## src/rtl/im_fetch_arbiter.sv

```systemverilog
// im_fetch_arbiter: shares one synchronous single-port instruction RAM between
// the CPU fetch port and the program-loader port. It also keeps fetch disabled
// until the boot image has been loaded.
module im_fetch_arbiter #(
    parameter int         ADDR_W    = 10,
    parameter logic [3:0] BASE_HI   = 4'h3,
    parameter bit         BOOT_HOLD = 1'b1
) (
    input  logic              clk,
    input  logic              reset_n,
    // CPU fetch port
    input  logic              f_req,
    input  logic [31:0]       f_addr,
    output logic              f_gnt,
    output logic              f_rvalid,
    output logic [31:0]       f_rdata,
    output logic              f_fault,
    // Program-loader port
    input  logic              l_req,
    input  logic              l_we,
    input  logic [31:0]       l_addr,
    input  logic [31:0]       l_wdata,
    input  logic              l_boot_done,
    output logic              l_gnt,
    output logic              l_rvalid,
    output logic [31:0]       l_rdata,
    output logic              l_fault,
    output logic              cpu_run,
    // Instruction RAM
    output logic              mem_en,
    output logic              mem_we,
    output logic [ADDR_W-1:0] mem_addr,
    output logic [31:0]       mem_wdata,
    input  logic [31:0]       mem_rdata
);

    typedef enum logic {
        PORT_FETCH = 1'b0,
        PORT_LOAD  = 1'b1
    } port_e;

    port_e       rr_q, rr_d;
    logic        cpu_run_q, cpu_run_d;
    logic        resp_valid_q, resp_valid_d;
    port_e       resp_owner_q, resp_owner_d;
    logic        resp_fault_q, resp_fault_d;
    logic        resp_write_q, resp_write_d;

    logic        f_elig, l_elig;
    logic        f_gnt_c, l_gnt_c, any_gnt;
    logic [31:0] sel_addr;
    logic        sel_legal;
    logic [31:0] resp_rdata;

    // Only the word-index, region and alignment bits take part in decoding.
    logic        unused_addr_bits;
    assign unused_addr_bits = ^{f_addr, l_addr};

    // An access is legal only inside the code region and on a word boundary.
    function automatic logic is_legal(input logic [31:0] a);
        return (a[15:12] == BASE_HI) && (a[1:0] == 2'b00);
    endfunction

    // Grant selection, RAM drive and next-state for rr, boot and response regs.
    always_comb begin
        f_elig       = f_req && cpu_run_q;
        l_elig       = l_req;
        f_gnt_c      = reset_n && f_elig && (!l_elig || (rr_q == PORT_FETCH));
        l_gnt_c      = reset_n && l_elig && (!f_elig || (rr_q == PORT_LOAD));
        any_gnt      = f_gnt_c || l_gnt_c;
        sel_addr     = l_gnt_c ? l_addr : f_addr;
        sel_legal    = is_legal(sel_addr);

        mem_en       = any_gnt && sel_legal;
        mem_we       = any_gnt && sel_legal && l_gnt_c && l_we;
        mem_addr     = sel_addr[ADDR_W+1:2];
        mem_wdata    = l_wdata;

        rr_d         = rr_q;
        if (f_gnt_c) begin
            rr_d = PORT_LOAD;
        end else if (l_gnt_c) begin
            rr_d = PORT_FETCH;
        end

        cpu_run_d    = cpu_run_q || l_boot_done;

        resp_valid_d = any_gnt;
        resp_owner_d = l_gnt_c ? PORT_LOAD : PORT_FETCH;
        resp_fault_d = any_gnt && !sel_legal;
        resp_write_d = l_gnt_c && l_we;
    end

    // State registers; a pending response is discarded by reset.
    always_ff @(posedge clk or negedge reset_n) begin
        if (!reset_n) begin
            rr_q         <= PORT_FETCH;
            cpu_run_q    <= ~BOOT_HOLD;
            resp_valid_q <= 1'b0;
            resp_owner_q <= PORT_FETCH;
            resp_fault_q <= 1'b0;
            resp_write_q <= 1'b0;
        end else begin
            rr_q         <= rr_d;
            cpu_run_q    <= cpu_run_d;
            resp_valid_q <= resp_valid_d;
            resp_owner_q <= resp_owner_d;
            resp_fault_q <= resp_fault_d;
            resp_write_q <= resp_write_d;
        end
    end

    // Response steering: data only for legal reads, everything zero when idle.
    always_comb begin
        f_gnt      = f_gnt_c;
        l_gnt      = l_gnt_c;
        cpu_run    = cpu_run_q;
        f_rvalid   = resp_valid_q && (resp_owner_q == PORT_FETCH);
        l_rvalid   = resp_valid_q && (resp_owner_q == PORT_LOAD);
        resp_rdata = (resp_valid_q && !resp_fault_q && !resp_write_q) ? mem_rdata : 32'h0;
        f_rdata    = f_rvalid ? resp_rdata : 32'h0;
        l_rdata    = l_rvalid ? resp_rdata : 32'h0;
        f_fault    = f_rvalid && resp_fault_q;
        l_fault    = l_rvalid && resp_fault_q;
    end

endmodule

```

## config.mk

```make
export PLATFORM = ihp-sg13g2
export DESIGN_NAME = im_fetch_arbiter
export DESIGN_NICKNAME = d
export VERILOG_FILES = /design/src/rtl/im_fetch_arbiter.sv
export SDC_FILE = /design/constraint.sdc
export NUM_CORES = 1
export LEC_CHECK = 0
export BUFFER_PORTS_ARGS = -buffer_cell sg13g2_buf_2
export CAP_MARGIN = 20
export CORE_UTILIZATION = 23
export DETAILED_ROUTE_END_ITERATION = 16
export GPL_TIMING_DRIVEN = 0
export HOLD_SLACK_MARGIN = 0.08
export PLACE_DENSITY = 0.84
export SLEW_MARGIN = 20
export SYNTH_ARGS = -nofsm -noshare
export SYNTH_HDL_FRONTEND = slang
export SYNTH_SLANG_ARGS = --single-unit
```

## constraint.sdc

```tcl
create_clock -name clk -period 1.45 [get_ports clk]
set_clock_uncertainty 0.1 [all_clocks]
set_input_delay 0.435 -clock clk [delete_from_list [all_inputs] [get_ports clk]]
set_output_delay 0.435 -clock clk [all_outputs]
set_load 0.05 [all_outputs]
```

**Word-level counts from Yosys, hierarchy flattened**

Cells that the tools add are included.

- Output and inout bits: 115
- RAM bits: 0
- Bits in latches: 0
- Memories: 0
- Input bits: 134
- Bits in read-only memories: 0
- Register bits after elaboration: 6

- Bitwise gates (word level): 2
- Equality and inequality tests: 1
- Muxes and demuxes: 7
- $mul: 0
- Order comparisons: 0
- Reductions and logical operators: 28
- $add $sub $neg: 0
- Divide/modulo/power cells: 0
- Shifts and indexed selects: 0

Operator list:

| operator | number |
|---|---|
| 32-bit two-way mux | 3 |
| 1-bit logical AND | 17 |
| 16-bit two-way mux | 1 |
| 1-bit logical NOT | 5 |
| 4-bit by 2-bit == test with 1-bit output, second input constant | 1 |
| 1-bit logical OR | 4 |
| 1-bit two-way mux | 3 |
| 2-bit logical NOT | 1 |
| 1-bit inverter | 2 |
| 2-bit nonzero test | 1 |

**Longest topological paths before layout**

Gate-level depths: netlist (run 1).

- Depth in word-level cells: 10
- Mapped depth: 5
- Depth with buffers taken out: 4

**Least setup slack after synthesis (run 1)**

OpenSTA, ideal clock, no wires.

- Path type: flip-flop to output port
- Start point: register resp_valid_q
- End point: output f_rdata[10]
- Slack: -0.232 ns
- Stages on the path, launching flop included: 6
- Arrival time: 1.147 ns
- Path buffers: 2
- Cell sequence: dfrbpq_1 nor2b_1 and2_1 buf_2 buf_8 and2_1

- Elaborated cells between the ends (all ways): 5
- Classes of those cells: mux: 2; reduce/logical: 3

RTL lines:

| element | line | source |
|---|---|---|
| start: declaration | 44 | `logic resp_valid_q, resp_valid_d;` |
| start signal: assignment | 106 | `resp_valid_q <= resp_valid_d;` |
| 1-bit logical AND | 118 | `f_rvalid = resp_valid_q && (resp_owner_q == PORT_FETCH);` |
| net f_rvalid | 15 | `output logic f_rvalid,` |
| 32-bit two-way mux | 121 | `f_rdata = f_rvalid ? resp_rdata : 32'h0;` |
| end: declaration | 16 | `output logic [31:0] f_rdata,` |

The timed path passes the listed nets, and every way through them passes these cells.

**Worst setup path in the final report (run 1)**

- Start point: input reset_n
- End point: output mem_addr[9]

- Word-level cells in the longest chain between the ends: 3

RTL lines:

| element | line | source |
|---|---|---|
| start: declaration | 10 | `input logic reset_n,` |
| 1-bit logical AND (2 in a row) | 69 | `l_gnt_c = reset_n && l_elig && (!f_elig \|\| (rr_q == PORT_LOAD));` |
| 16-bit two-way mux | 71 | `sel_addr = l_gnt_c ? l_addr : f_addr;` |
| end: declaration | 32 | `output logic [ADDR_W-1:0] mem_addr,` |

No other way between the ends.

==> results_tabular.tex, run 1 <==
\begin{tabular}{lr}
\hline
Metric & Value \\
\hline
\multicolumn{2}{l}{\textbf{Min path}} \\
\quad Worst hold stages & 1 \\
\quad Endpoint, Worst Hold & rr\_q\$\_DFFE\_PN0P\_ \\
\quad Critical hold path startpoint & rr\_q\$\_DFFE\_PN0P\_ \\
\quad HP Class & reg -> reg \\
\multicolumn{2}{l}{\textbf{Floorplanning}} \\
\quad Top-Level Pins & 249 \\
\quad Horizontal die dimension & 121.3 µm \\
\quad Area of the core & 7145 µm² \\
\quad Die extent in y & 121.3 µm \\
\quad Effective utilization at floorplan & 23.95\% \\
\quad Number of placement rows & 22 \\
\quad Die area & 14700 µm² \\
\quad Number of tapcells & 0 \\
\multicolumn{2}{l}{\textbf{Clock tree}} \\
\quad \# clock sinks & 6 \\
\quad Maximum clock insertion buffer count & 2 \\
\quad Clk Latency, worst-skew pair & 0.16 ns \\
\quad Clock tree from TritonCTS & built \\
\quad Clock tree root buffer cell & buf\_4 \\
\quad CTS hold repair buffers & 0 \\
\quad TritonCTS Buffers & 3 \\
\quad Clock slew seen by the registers of the worst setup and hold paths & 0.03 ns \\
\quad Count of H-tree levels built during CTS & 1 \\
\multicolumn{2}{l}{\textbf{Setup path}} \\
\quad Critical path endpoint category & output port \\
\quad Endpoint of the lowest-slack register-to-register path & resp\_fault\_q\$\_DFF\_PN0\_ \\
\quad Startpoint of the most critical register-to-register path & cpu\_run\$\_DFF\_PN0\_ \\
\quad Largest delay contributor family on the critical path & buffers and inverters \\
\quad R2r setup slk & 0.37 ns \\
\quad WP data required & 0.92 ns \\
\quad R2R cell count & 6 \\
\quad Critical path, cell by cell & buf\_16, buf\_16, and2\_1, o21ai\_1, buf\_4, buf\_16, mux2\_2, buf\_8 \\
\quad Biggest fanout along the worst timing path & 8 \\
\quad Arrival time of data at the critical path endpoint & 1.20 ns \\
\quad Critical path's largest stage delay & 0.18 ns \\
\quad Number of buffers and inverters on the critical path & 5 \\
\quad Critical path startpoint category & primary input \\
\quad Classification of the worst setup path & in -> out \\
\quad Most frequent cell on the critical path & buf\_16 \\
\quad Cell type of the slowest stage on the worst timing path & mux2\_2 \\
\multicolumn{2}{l}{\textbf{STA}} \\
\quad Final hold violations & 0 \\
\quad Actual transition at the worst max-transition pin & 0.2019 ns \\
\quad Setup repair after global routing missed its margin & yes \\
\quad Total setup violations reported at the end of the flow & 75 \\
\quad Top achievable clock speed & 577.0 MHz \\
\quad Worst setup slack after layout & -0.2831 ns \\
\quad Period minus WS final & 1.733 ns \\
\quad Worst-case headroom to the max-slew limit & 91.95\% \\
\quad Number of max-fanout violations in the final report & 0 \\
\quad Final Max Tran Viols & 0 \\
\quad Ratio of final minimum period to clock period & 119.5\% \\
\multicolumn{2}{l}{\textbf{Finish}} \\
\quad Number of fill cells & 268 \\
\quad Inserted Diodes & 0 \\
\quad Fraction of final layout cells sized beyond drive strength 1 & 77.07\% \\
\quad Cell area after layout & 5543 µm² \\
\quad Number of nets at the end of the flow & 498 \\
\quad Layout overhead on the synthesized area & 224.0\% \\
\multicolumn{2}{l}{\textbf{Synth}} \\
\quad Synth area leader & and2\_1 \\
\quad Post-synthesis net count & 286 \\
\quad Count of unique library cells instantiated by Yosys & 18 \\
\quad Post-synthesis share of cell area spent on xor and xnor gates & 0\% \\
\quad Share of the synthesized area in compound gates (AO/OA/AOI/OAI) & 2.333\% \\
\quad Leading post-synthesis cells by cell area & and2\_1, dfrbpq\_1, buf\_1 \\
\quad Most numerous cell types in the synthesized netlist & and2\_1, buf\_1, mux2\_1, dfrbpq\_1, nand2b\_1 \\
\quad Fraction of synthesized area in multiplexers & 11.88\% \\
\quad Post-synthesis instance total & 152 \\
\quad Top\_reg\_cell synth & dfrbpq\_1 \\
\quad Fraction of synthesized cell area taken by the top area cell type & 38.71\% \\
\quad Average cell area after synthesis & 11.26 µm² \\
\quad Netlist area before placement & 1711 µm² \\
\quad Flop and latch count out of synthesis & 6 \\
\quad Fraction of the mapped netlist area in simple logic gates & 46.02\% \\
\quad Most instantiated library cell after synthesis & and2\_1 \\
\quad Post-synthesis sequential area ratio & 17.18\% \\
\quad Total of warnings raised by yosys & 1 \\
\quad Main combinational cell family by area after synthesis & simple AND/OR/NAND/NOR gates \\
\multicolumn{2}{l}{\textbf{Global routing}} \\
\quad Combined global-route utilization of all metal layers & 10.35\% \\
\quad Number of antenna violations at the first check in global routing & 0 \\
\quad Global-route wire length before repair & 16310 µm \\
\quad Pin count of the biggest net entering global routing & 9 \\
\quad Number of global-route vias before repair & 1839 \\
\quad Total global routing overflow & 0 \\
\multicolumn{2}{l}{\textbf{Route}} \\
\quad Routed wire length & 12410 µm \\
\quad Iteration-0 DRC Markers & 109 \\
\quad Metal3 WL post-DR & 4576 µm \\
\quad Sum of routed wire segments on Metal2 & 7361 µm \\
\quad DRC viols & 0 \\
\quad Count of vias placed by the detailed router & 1758 \\
\quad Metal4 WL & 476 µm \\
\quad Average wire per standard cell & 34.29 µm \\
\quad Uppermost layer routed & Metal4 \\
\quad Drt pass-1 iters & 5 \\
\quad Number of nets still failing antenna checks after routing & 0 \\
\quad Routed via count divided by cell count & 4.856 \\
\multicolumn{2}{l}{\textbf{Placement}} \\
\quad Number of port buffers & 184 \\
\quad Half-perimeter wire length after placement & 8343 µm \\
\quad RD Place Congestion & 0.5674 \\
\quad Worst-case setup slack after placement & -0.7016 ns \\
\quad Placement Cell Area & 3516 µm² \\
\multicolumn{2}{l}{\textbf{Flow run}} \\
\quad Maximum Capacitance Violations & 0 \\
\multicolumn{2}{l}{\textbf{Pwr}} \\
\quad Overall Power & 1.113 mW \\
\quad Power per unit of standard cell area & 200.9 nW/µm² \\
\quad Maximum ir drop on the vdd rail & 3.020 mV \\
\quad Static leakage & 211.3 nW \\
\multicolumn{2}{l}{\textbf{Status}} \\
\quad Status & finished, violations left \\
\quad Violated checks & setup timing \\
\hline
\end{tabular}
[worst max-delay path by stage]
stage	cells past startpoint	slack, ns	startpoint	to
after global placement	6	-0.39	f_req	mem_addr[1]
final	8	-0.28	reset_n	mem_addr[9]
after global routing	8	-0.33	reset_n	mem_addr[5]
after CTS	7	-0.32	f_req	mem_en
after detailed placement	8	-0.70	reset_n	mem_addr[5]
after floorplan	4	-0.20	f_req	mem_addr[1]
[cell type report]
cell class              instances  area (µm²)  area share (%)
flip-flops and latches          6       295.7           5.336
repair buffers                212        3634           65.56
inverters                       3       29.03          0.5237
multi-input cells             102        1149           20.72
clock buffers                   3       43.55          0.7856
plain buffers                  36       391.9           7.070
[registers in the layout, indices dropped and copies added (netlist names)]
signal,cells
resp_fault_q,1
resp_owner_q,1
resp_valid_q,1
resp_write_q,1
cpu_run,1
rr_q,1
[cell usage in the layout (no fill, tap or decap)]
master / n
a21o_1: 1
a21oi_1: 2
and2_1: 23
and2_2: 50
buf_1: 39
buf_16: 17
buf_2: 106
buf_4: 5
buf_8: 84
dfrbpq_1: 5
dfrbpq_2: 1
inv_1: 2
inv_8: 1
mux2_2: 11
nand2_1: 1
nand2_2: 1
nand2b_1: 5
nor2_1: 1
nor2_2: 2
nor2b_2: 1
nor4_1: 2
o21ai_1: 1
or2_1: 1
[worst reg2reg max path, delay by kind of cell (launching register included)]
kind | cells | stage delay (ns)
flip-flops | 1 | 0.21
buffers and inverters | 2 | 0.20
AO/OA/AOI/OAI | 1 | 0.14
multiplexers | 1 | 0.19
AND/OR/NAND/NOR | 2 | 0.12
[metrics by stage]
stage | cells | setup TNS, ns | hold WS, ns | utilization, %
after floorplan | 152 | -2.268 | 0.2044 | -
after global placement | 336 | -4.633 | 0.2155 | 48.40
after detailed placement | 344 | -12.61 | 0.2180 | 49.21
after CTS | 361 | -8.674 | 0.2293 | 75.77
after global routing | 362 | -12.81 | 0.2565 | 77.58
final | 362 | -8.987 | 0.2437 | 77.58
[metal layers]
metal | GRT usage [%] | vias to the layer above
Metal3 | 13.68 | 60
Metal2 | 29.01 | 839
Metal5 | 0 | -
Metal4 | 0.6462 | 0
Metal1 | - | 859
[cells by family after synthesis]
logic type | Yosys count
buffers and inverters | 44
and+or+nand+nor | 87
muxes | 11
DFF | 6
AOI/OAI and AO/OA | 4
[where the power goes]
| part | switching (mW) | total [mW] | internal (mW) |
|---|---|---|---|
| Combinational | 0.368 | 0.764 | 0.395 |
| Sequential | 0.00481 | 0.236 | 0.231 |
| Clock | 0.0383 | 0.114 | 0.0753 |
| Total | 0.412 | 1.11 | 0.702 |
[timing repair]
item | in CTS | in global routing
setup buffers | 16 | 4
hold endpoints to repair | 0 | 0
pin swaps | 38 | 5
gates resized for setup | 216 | 29
setup endpoints to repair | 78 | 78
Power figures use the tool's default switching activity.
==> run 2, diff against run 1 <==
- PLACE_DENSITY: 0.84 -> 0.78
==> results_tabular.tex, run 2 (synthesis results as in run 1) <==
\begin{tabular}{lr}
\hline
Metric & Value \\
\hline
\multicolumn{2}{l}{\textbf{Finish}} \\
\quad Top library cells by usage in the layout, fill and taps aside & buf\_2, buf\_8, buf\_1, and2\_2, and2\_1 (was buf\_2, buf\_8, and2\_2, buf\_1, and2\_1) \\
\quad Most common library cell in the layout ignoring fill and taps & buf\_2 (unchanged) \\
\quad Number of nets at the end of the flow & 503 (was 498) \\
\quad Number of fill cells & 267 (was 268) \\
\quad Cell area after layout & 5489 µm² (was 5543 µm²) \\
\quad Layout overhead on the synthesized area & 220.8\% (was 224.0\%) \\
\quad Inserted Diodes & 0 (unchanged) \\
\quad Fraction of final layout cells sized beyond drive strength 1 & 73.84\% (was 77.07\%) \\
\quad Post-layout utilization of the core & 76.82\% (was 77.58\%) \\
\multicolumn{2}{l}{\textbf{Route}} \\
\quad Sum of routed wire segments on Metal2 & 7219 µm (was 7361 µm) \\
\quad Drt pass-1 iters & 4 (was 5) \\
\quad Average wire per standard cell & 33.28 µm (was 34.29 µm) \\
\quad Iteration-0 DRC Markers & 158 (was 109) \\
\quad Metal4 WL & 336 µm (was 476 µm) \\
\quad Metal3 WL post-DR & 4658 µm (was 4576 µm) \\
\quad Count of vias placed by the detailed router & 1766 (was 1758) \\
\quad Routed via count divided by cell count & 4.812 (was 4.856) \\
\quad Number of nets still failing antenna checks after routing & 0 (unchanged) \\
\quad DRC viols & 0 (unchanged) \\
\quad Routed wire length & 12210 µm (was 12410 µm) \\
\multicolumn{2}{l}{\textbf{Flow run}} \\
\quad Maximum Capacitance Violations & 0 (unchanged) \\
\multicolumn{2}{l}{\textbf{Setup path}} \\
\quad Depth of the critical timing path with buffers and inverters included & 7 (was 8) \\
\quad Critical path startpoint category & primary input (unchanged) \\
\quad Cell type of the slowest stage on the worst timing path & o21ai\_1 (was mux2\_2) \\
\quad Biggest fanout along the worst timing path & 3 (was 8) \\
\quad Number of buffers and inverters on the critical path & 3 (was 5) \\
\quad Classification of the worst setup path & in -> out (unchanged) \\
\quad WP data required & 0.92 ns (about the same) \\
\quad Arrival time of data at the critical path endpoint & 1.21 ns (was 1.20 ns) \\
\quad R2R cell count & 7 (was 6) \\
\quad Critical path's largest stage delay & 0.18 ns (about the same) \\
\quad Critical path endpoint category & output port (unchanged) \\
\quad Critical path, cell by cell & buf\_16, nand2\_2, o21ai\_1, buf\_2, mux2\_2, and2\_2, buf\_8 (was buf\_16, buf\_16, and2\_1, o21ai\_1, buf\_4, buf\_16, mux2\_2, buf\_8) \\
\quad Largest delay contributor family on the critical path & buffers and inverters (unchanged) \\
\multicolumn{2}{l}{\textbf{Placement}} \\
\quad Worst-case setup slack after placement & -0.7076 ns (was -0.7016 ns) \\
\quad Half-perimeter wire length after placement & 8290 µm (was 8343 µm) \\
\quad Number of port buffers & 184 (unchanged) \\
\quad Placement Cell Area & 3516 µm² (unchanged) \\
\quad RD Place Congestion & 0.5901 (was 0.5674) \\
\multicolumn{2}{l}{\textbf{Floorplanning}} \\
\quad Top-Level Pins & 249 (unchanged) \\
\quad Area of the core & 7145 µm² (unchanged) \\
\quad Die area & 14700 µm² (unchanged) \\
\quad Number of placement rows & 22 (unchanged) \\
\quad Horizontal die dimension & 121.3 µm (unchanged) \\
\quad Effective utilization at floorplan & 23.95\% (unchanged) \\
\quad Die extent in y & 121.3 µm (unchanged) \\
\quad Number of tapcells & 0 (unchanged) \\
\multicolumn{2}{l}{\textbf{STA}} \\
\quad Final hold violations & 0 (unchanged) \\
\quad Setup repair after global routing missed its margin & yes (unchanged) \\
\quad Number of max-fanout violations in the final report & 0 (unchanged) \\
\quad Total setup violations reported at the end of the flow & 75 (unchanged) \\
\quad Ratio of final minimum period to clock period & 120.3\% (was 119.5\%) \\
\quad Actual transition at the worst max-transition pin & 0.1885 ns (was 0.2019 ns) \\
\quad Top achievable clock speed & 573.4 MHz (was 577.0 MHz) \\
\quad Final Max Tran Viols & 0 (unchanged) \\
\quad Worst setup slack after layout & -0.2939 ns (was -0.2831 ns) \\
\quad Worst-case headroom to the max-slew limit & 92.48\% (was 91.95\%) \\
\quad Period minus WS final & 1.744 ns (was 1.733 ns) \\
\multicolumn{2}{l}{\textbf{Global routing}} \\
\quad Global-route wire length before repair & 15700 µm (was 16310 µm) \\
\quad Total global routing overflow & 0 (unchanged) \\
\quad Combined global-route utilization of all metal layers & 9.993\% (was 10.35\%) \\
\quad Pin count of the biggest net entering global routing & 9 (unchanged) \\
\quad Number of antenna violations at the first check in global routing & 0 (unchanged) \\
\quad Number of global-route vias before repair & 1771 (was 1839) \\
\multicolumn{2}{l}{\textbf{Pwr}} \\
\quad Maximum ir drop on the vdd rail & 4.542 mV (was 3.020 mV) \\
\quad Static leakage & 209.4 nW (was 211.3 nW) \\
\quad Power per unit of standard cell area & 199.5 nW/µm² (was 200.9 nW/µm²) \\
\multicolumn{2}{l}{\textbf{Clock tree}} \\
\quad TritonCTS Buffers & 3 (unchanged) \\
\quad Clock tree from TritonCTS & built (unchanged) \\
\quad Clock slew seen by the registers of the worst setup and hold paths & 0.03 ns (about the same) \\
\quad Clk Latency, worst-skew pair & 0.16 ns (about the same) \\
\quad Count of H-tree levels built during CTS & 1 (unchanged) \\
\quad \# clock sinks & 6 (unchanged) \\
\quad Clock tree root buffer cell & buf\_4 (unchanged) \\
\quad CTS hold repair buffers & 0 (unchanged) \\
\quad Maximum clock insertion buffer count & 2 (unchanged) \\
\multicolumn{2}{l}{\textbf{Status}} \\
\quad Violated checks & setup timing (unchanged) \\
\quad Status & finished, violations left (unchanged) \\
\multicolumn{2}{l}{\textbf{Min path}} \\
\quad Worst hold stages & 1 (unchanged) \\
\quad HP Class & reg -> reg (unchanged) \\
\hline
\end{tabular}
==> run 2: cell types whose count changed in the layout (fill, tap and decap cells not counted), sizes merged <==
cell,before,now
buf,251,256
==> run 2: power by group <==
| part | total, mW | switching [mW] | internal [mW] |
|---|---|---|---|
| clock | 0.113 | 0.0374 | 0.0752 |
| sequential | 0.235 | 0.00431 | 0.231 |
| combinational | 0.747 | 0.365 | 0.382 |
| total | 1.10 | 0.407 | 0.688 |
==> run 2: repair_timing <==
item	4_1_cts	5_1_grt
resized for setup	217	20
setup buffers	26	8
setup endpoints to repair	78	80
pin swaps	27	12
==> run 2: worst reg2reg max path: stages, from the launching register on <==
cell and delay [ns]:
dfrbpq_1 0.21, nand2_2 0.06, o21ai_1 0.18, buf_2 0.14, mux2_2 0.18, buf_1 0.07, buf_1 0.06, nor2_1 0.04
==> run 2: path summary, 6_finish.rpt <==
check / slack [ns] / end / startpoint
max in group asynchronous: 0.78 / resp_owner_q$_DFF_PN0_ / reset_n
max reg2reg: 0.29 / resp_fault_q$_DFF_PN0_ / cpu_run$_DFF_PN0_
min: 0.24 / rr_q$_DFFE_PN0P_ / rr_q$_DFFE_PN0P_
min reg2reg: 0.24 / rr_q$_DFFE_PN0P_ / rr_q$_DFFE_PN0P_
max: -0.29 / mem_en / f_req
min in group asynchronous: 0.43 / cpu_run$_DFF_PN0_ / reset_n
==> run 2: area by class of cell <==
cell class,count,area (µm²),area share (%)
clock buffers,3,43.55,0.7934
multi-input cells,102,1152,20.99
repair buffers,216,3565,64.96
flip-flops and latches,6,293.9,5.355
plain buffers,37,415.5,7.570
inverters,3,18.14,0.3306
==> run 2: per-stage QoR <==
stage	hold WS, ns	power (mW)	setup TNS, ns	instances
floorplan	0.2044	0.5672	-2.268	152
global placement	0.2162	0.7394	-4.677	336
detailed placement	0.2205	0.7502	-13.03	344
CTS	0.2406	1.076	-9.672	367
global route	0.2558	1.135	-13.97	367
finish	0.2415	1.095	-10.51	367
==> run 2: metal layers <==
| layer | GRT usage (%) | share of wire, % | up-vias |
|---|---|---|---|
| Metal1 | - | - | 871 |
| Metal2 | 28.63 | 59 | 844 |
| Metal3 | 13.21 | 38 | 51 |
| Metal4 | 0 | 2.8 | 0 |
| Metal5 | 0 | 0 | - |
==> run 3, diff against run 2 <==
- ABC_AREA: not set -> 1
- CAP_MARGIN: 20 -> not set
- CORE_MARGIN: not set -> 20
- CORE_UTILIZATION: 23 -> 30
==> results_tabular.tex, run 3 <==
\begin{tabular}{lr}
\hline
Metric & Value \\
\hline
\multicolumn{2}{l}{\textbf{Setup path}} \\
\quad Critical Path Source & f\_req (unchanged) \\
\quad Critical path's largest stage delay & 0.16 ns (was 0.18 ns) \\
\quad Startpoint of the most critical register-to-register path & cpu\_run\$\_DFF\_PN0\_ (unchanged) \\
\quad Classification of the worst setup path & in -> out (unchanged) \\
\quad Cell type of the slowest stage on the worst timing path & buf\_4 (was o21ai\_1) \\
\quad Critical path endpoint category & output port (unchanged) \\
\quad WP data required & 0.92 ns (about the same) \\
\quad Arrival time of data at the critical path endpoint & 1.12 ns (was 1.21 ns) \\
\quad Critical path startpoint category & primary input (unchanged) \\
\quad Critical path, cell by cell & buf\_16, nand2\_2, nor2\_2, nor2\_2, buf\_8, buf\_8, nand2\_2, o21ai\_1, buf\_4 (was buf\_16, nand2\_2, o21ai\_1, buf\_2, mux2\_2, and2\_2, buf\_8) \\
\quad Biggest fanout along the worst timing path & 4 (was 3) \\
\quad R2R cell count & 7 (unchanged) \\
\multicolumn{2}{l}{\textbf{Synth}} \\
\quad Post-synthesis net count & 358 (was 286) \\
\quad Netlist area before placement & 2700 µm² (was 1711 µm²) \\
\quad Fraction of synthesized cell area taken by the top area cell type & 36.29\% (was 38.71\%) \\
\quad Total of warnings raised by yosys & 1 (unchanged) \\
\quad Post-synthesis sequential area ratio & 10.89\% (was 17.18\%) \\
\quad Synth area leader & nor3\_2 (was and2\_1) \\
\quad Most numerous cell types in the synthesized netlist & nor3\_2, inv\_1, buf\_1, nand2\_1 (was and2\_1, buf\_1, mux2\_1, dfrbpq\_1, nand2b\_1) \\
\quad Average cell area after synthesis & 12.05 µm² (was 11.26 µm²) \\
\quad Flop and latch count out of synthesis & 6 (unchanged) \\
\quad Post-synthesis instance total & 224 (was 152) \\
\quad Top\_reg\_cell synth & dfrbpq\_1 (unchanged) \\
\quad Leading post-synthesis cells by cell area & nor3\_2, dfrbpq\_1, inv\_1 (was and2\_1, dfrbpq\_1, buf\_1) \\
\quad Most instantiated library cell after synthesis & nor3\_2 (was and2\_1) \\
\quad Count of unique library cells instantiated by Yosys & 21 (was 18) \\
\multicolumn{2}{l}{\textbf{Global routing}} \\
\quad Total global routing overflow & 0 (unchanged) \\
\quad Combined global-route utilization of all metal layers & 9.878\% (was 9.993\%) \\
\quad Pin count of the biggest net entering global routing & 9 (unchanged) \\
\quad Global-route wire length before repair & 18950 µm (was 15700 µm) \\
\quad Number of global-route vias before repair & 2307 (was 1771) \\
\quad Number of antenna violations at the first check in global routing & 0 (unchanged) \\
\multicolumn{2}{l}{\textbf{STA}} \\
\quad Actual transition at the worst max-transition pin & 0.1542 ns (was 0.1885 ns) \\
\quad Top achievable clock speed & 605.0 MHz (was 573.4 MHz) \\
\quad Final hold violations & 0 (unchanged) \\
\quad Period minus WS final & 1.653 ns (was 1.744 ns) \\
\quad Number of max-fanout violations in the final report & 0 (unchanged) \\
\quad Setup repair after global routing missed its margin & yes (unchanged) \\
\quad Worst Hold Slack & 0.2328 ns (was 0.2415 ns) \\
\quad Worst-case headroom to the max-slew limit & 93.85\% (was 92.48\%) \\
\quad Ratio of final minimum period to clock period & 114.0\% (was 120.3\%) \\
\quad Worst setup slack after layout & -0.2028 ns (was -0.2939 ns) \\
\quad Total setup violations reported at the end of the flow & 79 (was 75) \\
\quad Final Max Tran Viols & 0 (unchanged) \\
\multicolumn{2}{l}{\textbf{Route}} \\
\quad DRC viols & 0 (unchanged) \\
\quad Routed via count divided by cell count & 4.852 (was 4.812) \\
\quad Metal4 WL & 459 µm (was 336 µm) \\
\quad Sum of routed wire segments on Metal2 & 7749 µm (was 7219 µm) \\
\quad Metal3 WL post-DR & 6220 µm (was 4658 µm) \\
\quad Average wire per standard cell & 31.85 µm (was 33.28 µm) \\
\quad Drt pass-1 iters & 4 (unchanged) \\
\quad Number of nets still failing antenna checks after routing & 0 (unchanged) \\
\quad Count of vias placed by the detailed router & 2198 (was 1766) \\
\quad Iteration-0 DRC Markers & 138 (was 158) \\
\quad Routed wire length & 14430 µm (was 12210 µm) \\
\multicolumn{2}{l}{\textbf{Clock tree}} \\
\quad Count of H-tree levels built during CTS & 1 (unchanged) \\
\quad Clock slew seen by the registers of the worst setup and hold paths & 0.03 ns (about the same) \\
\quad TritonCTS Buffers & 3 (unchanged) \\
\quad Clk Latency, worst-skew pair & 0.16 ns (about the same) \\
\quad Clock tree from TritonCTS & built (unchanged) \\
\quad Clock tree root buffer cell & buf\_4 (unchanged) \\
\quad Maximum clock insertion buffer count & 2 (unchanged) \\
\quad \# clock sinks & 6 (unchanged) \\
\multicolumn{2}{l}{\textbf{Min path}} \\
\quad Worst hold stages & 1 (unchanged) \\
\quad Critical hold path startpoint & cpu\_run\$\_DFF\_PN0\_ (was rr\_q\$\_DFFE\_PN0P\_) \\
\quad HP Class & reg -> reg (unchanged) \\
\multicolumn{2}{l}{\textbf{Floorplanning}} \\
\quad Die area & 18190 µm² (was 14700 µm²) \\
\quad Horizontal die dimension & 134.9 µm (was 121.3 µm) \\
\quad Area of the core & 8578 µm² (was 7145 µm²) \\
\quad Effective utilization at floorplan & 31.47\% (was 23.95\%) \\
\quad Number of tapcells & 0 (unchanged) \\
\quad Top-Level Pins & 249 (unchanged) \\
\quad Die extent in y & 134.9 µm (was 121.3 µm) \\
\quad Number of placement rows & 24 (was 22) \\
\multicolumn{2}{l}{\textbf{Finish}} \\
\quad Fraction of final layout cells sized beyond drive strength 1 & 70.86\% (was 73.84\%) \\
\quad Number of nets at the end of the flow & 588 (was 503) \\
\quad Number of standard cells in the final layout excluding fillers & 453 (was 367) \\
\quad Layout overhead on the synthesized area & 150.2\% (was 220.8\%) \\
\quad Top library cells by usage in the layout, fill and taps aside & buf\_2, buf\_8, nor3\_2, inv\_1, buf\_1 (was buf\_2, buf\_8, buf\_1, and2\_2, and2\_1) \\
\quad Most common library cell in the layout ignoring fill and taps & buf\_2 (unchanged) \\
\quad Inserted Diodes & 0 (unchanged) \\
\multicolumn{2}{l}{\textbf{Flow run}} \\
\quad Maximum Capacitance Violations & 0 (unchanged) \\
\multicolumn{2}{l}{\textbf{Pwr}} \\
\quad Static leakage & 233.9 nW (was 209.4 nW) \\
\quad Maximum ir drop on the vdd rail & 1.367 mV (was 4.542 mV) \\
\quad Power per unit of standard cell area & 189.3 nW/µm² (was 199.5 nW/µm²) \\
\multicolumn{2}{l}{\textbf{Placement}} \\
\quad RD Place Congestion & 0.6486 (was 0.5901) \\
\quad Number of port buffers & 184 (unchanged) \\
\quad Half-perimeter wire length after placement & 10120 µm (was 8290 µm) \\
\quad Cell Count Post-Placement & 423 (was 344) \\
\multicolumn{2}{l}{\textbf{Status}} \\
\quad Violated checks & setup timing (unchanged) \\
\quad Status & finished, violations left (unchanged) \\
\hline
\end{tabular}
run 3: changes by cell type in the layout (fill, tap and decap cells not counted), sizes merged, moves of 12 or more:
cell / before / now
inv: 3 / 55
nor3: 0 / 64
nand2: 2 / 18
nor2: 3 / 15
and2: 73 / 0
buf: 256 / 276
o21ai: 1 / 13
run 3: layout make-up:
class,count,area [µm²]
flip-flops and latches,6,297.6
repair buffers,227,3934
clock buffers,4,50.80
fillers,297,1823
plain buffers,45,626.0
inverters,55,312.1
multi-input cells,116,1535
run 3: kinds of logic (layout without fill, tap and decap cells):
group / Yosys count / count (layout) / share of synthesized area, %
AO/OA/AOI/OAI: 14 / 14 / 4.704
flip-flops: 6 / 6 / 10.89
AND/OR/NAND/NOR: 102 / 102 / 49.13
buffers and inverters: 102 / 331 / 35.28
run 3: metal layers:
metal | GRT usage [%] | vias up | share of wire [%]
Metal1 | - | 1129 | -
Metal2 | 25.64 | 1019 | 54
Metal3 | 15.18 | 50 | 43
Metal5 | 0 | - | 0
Metal4 | 0 | 0 | 3.2
run 3: worst max-delay path, delay by kind of cell:
kind | cells | cell delay [ns]
AO/OA/AOI/OAI | 1 | 0.05
buffers and inverters | 4 | 0.40
AND/OR/NAND/NOR | 4 | 0.22
run 3: worst paths after layout:
path	to	slack, ns
max in group asynchronous	resp_valid_q$_DFF_PN0_	0.89
min reg2reg	cpu_run$_DFF_PN0_	0.23
min in group asynchronous	resp_fault_q$_DFF_PN0_	0.33
max	mem_addr[3]	-0.20
min	cpu_run$_DFF_PN0_	0.23
max reg2reg	resp_fault_q$_DFF_PN0_	0.51
run 3: what timing repair did:
action,CTS,global route
pin swaps,25,27
hold buffers,0,0
endpoints found under the setup margin,81,81
setup buffers,22,8
gates resized for setup,224,20
run 3: power breakdown:
group          internal, mW  switching [mW]
Combinational         0.468           0.451
Sequential            0.233         0.00539
Clock                0.0830          0.0389
Total                 0.784           0.495
run 3: per-stage QoR:
| step | setup WS, ns | instance area, µm² | utilization, % | TNS, ns | power, mW |
|---|---|---|---|---|---|
| after CTS | -0.1934 | 6583 | 76.73 | -9.647 | 1.228 |
| after floorplan | -0.2318 | 2823 | - | -3.078 | 0.6735 |
| final | -0.2028 | 6755 | 78.74 | -9.985 | 1.279 |
| after detailed placement | -0.4742 | 4601 | 53.64 | -22.66 | 0.8698 |
| after global placement | -0.2574 | 4492 | 52.37 | -3.092 | 0.8468 |
| after global routing | -0.2695 | 6755 | 78.74 | -13.53 | 1.320 |
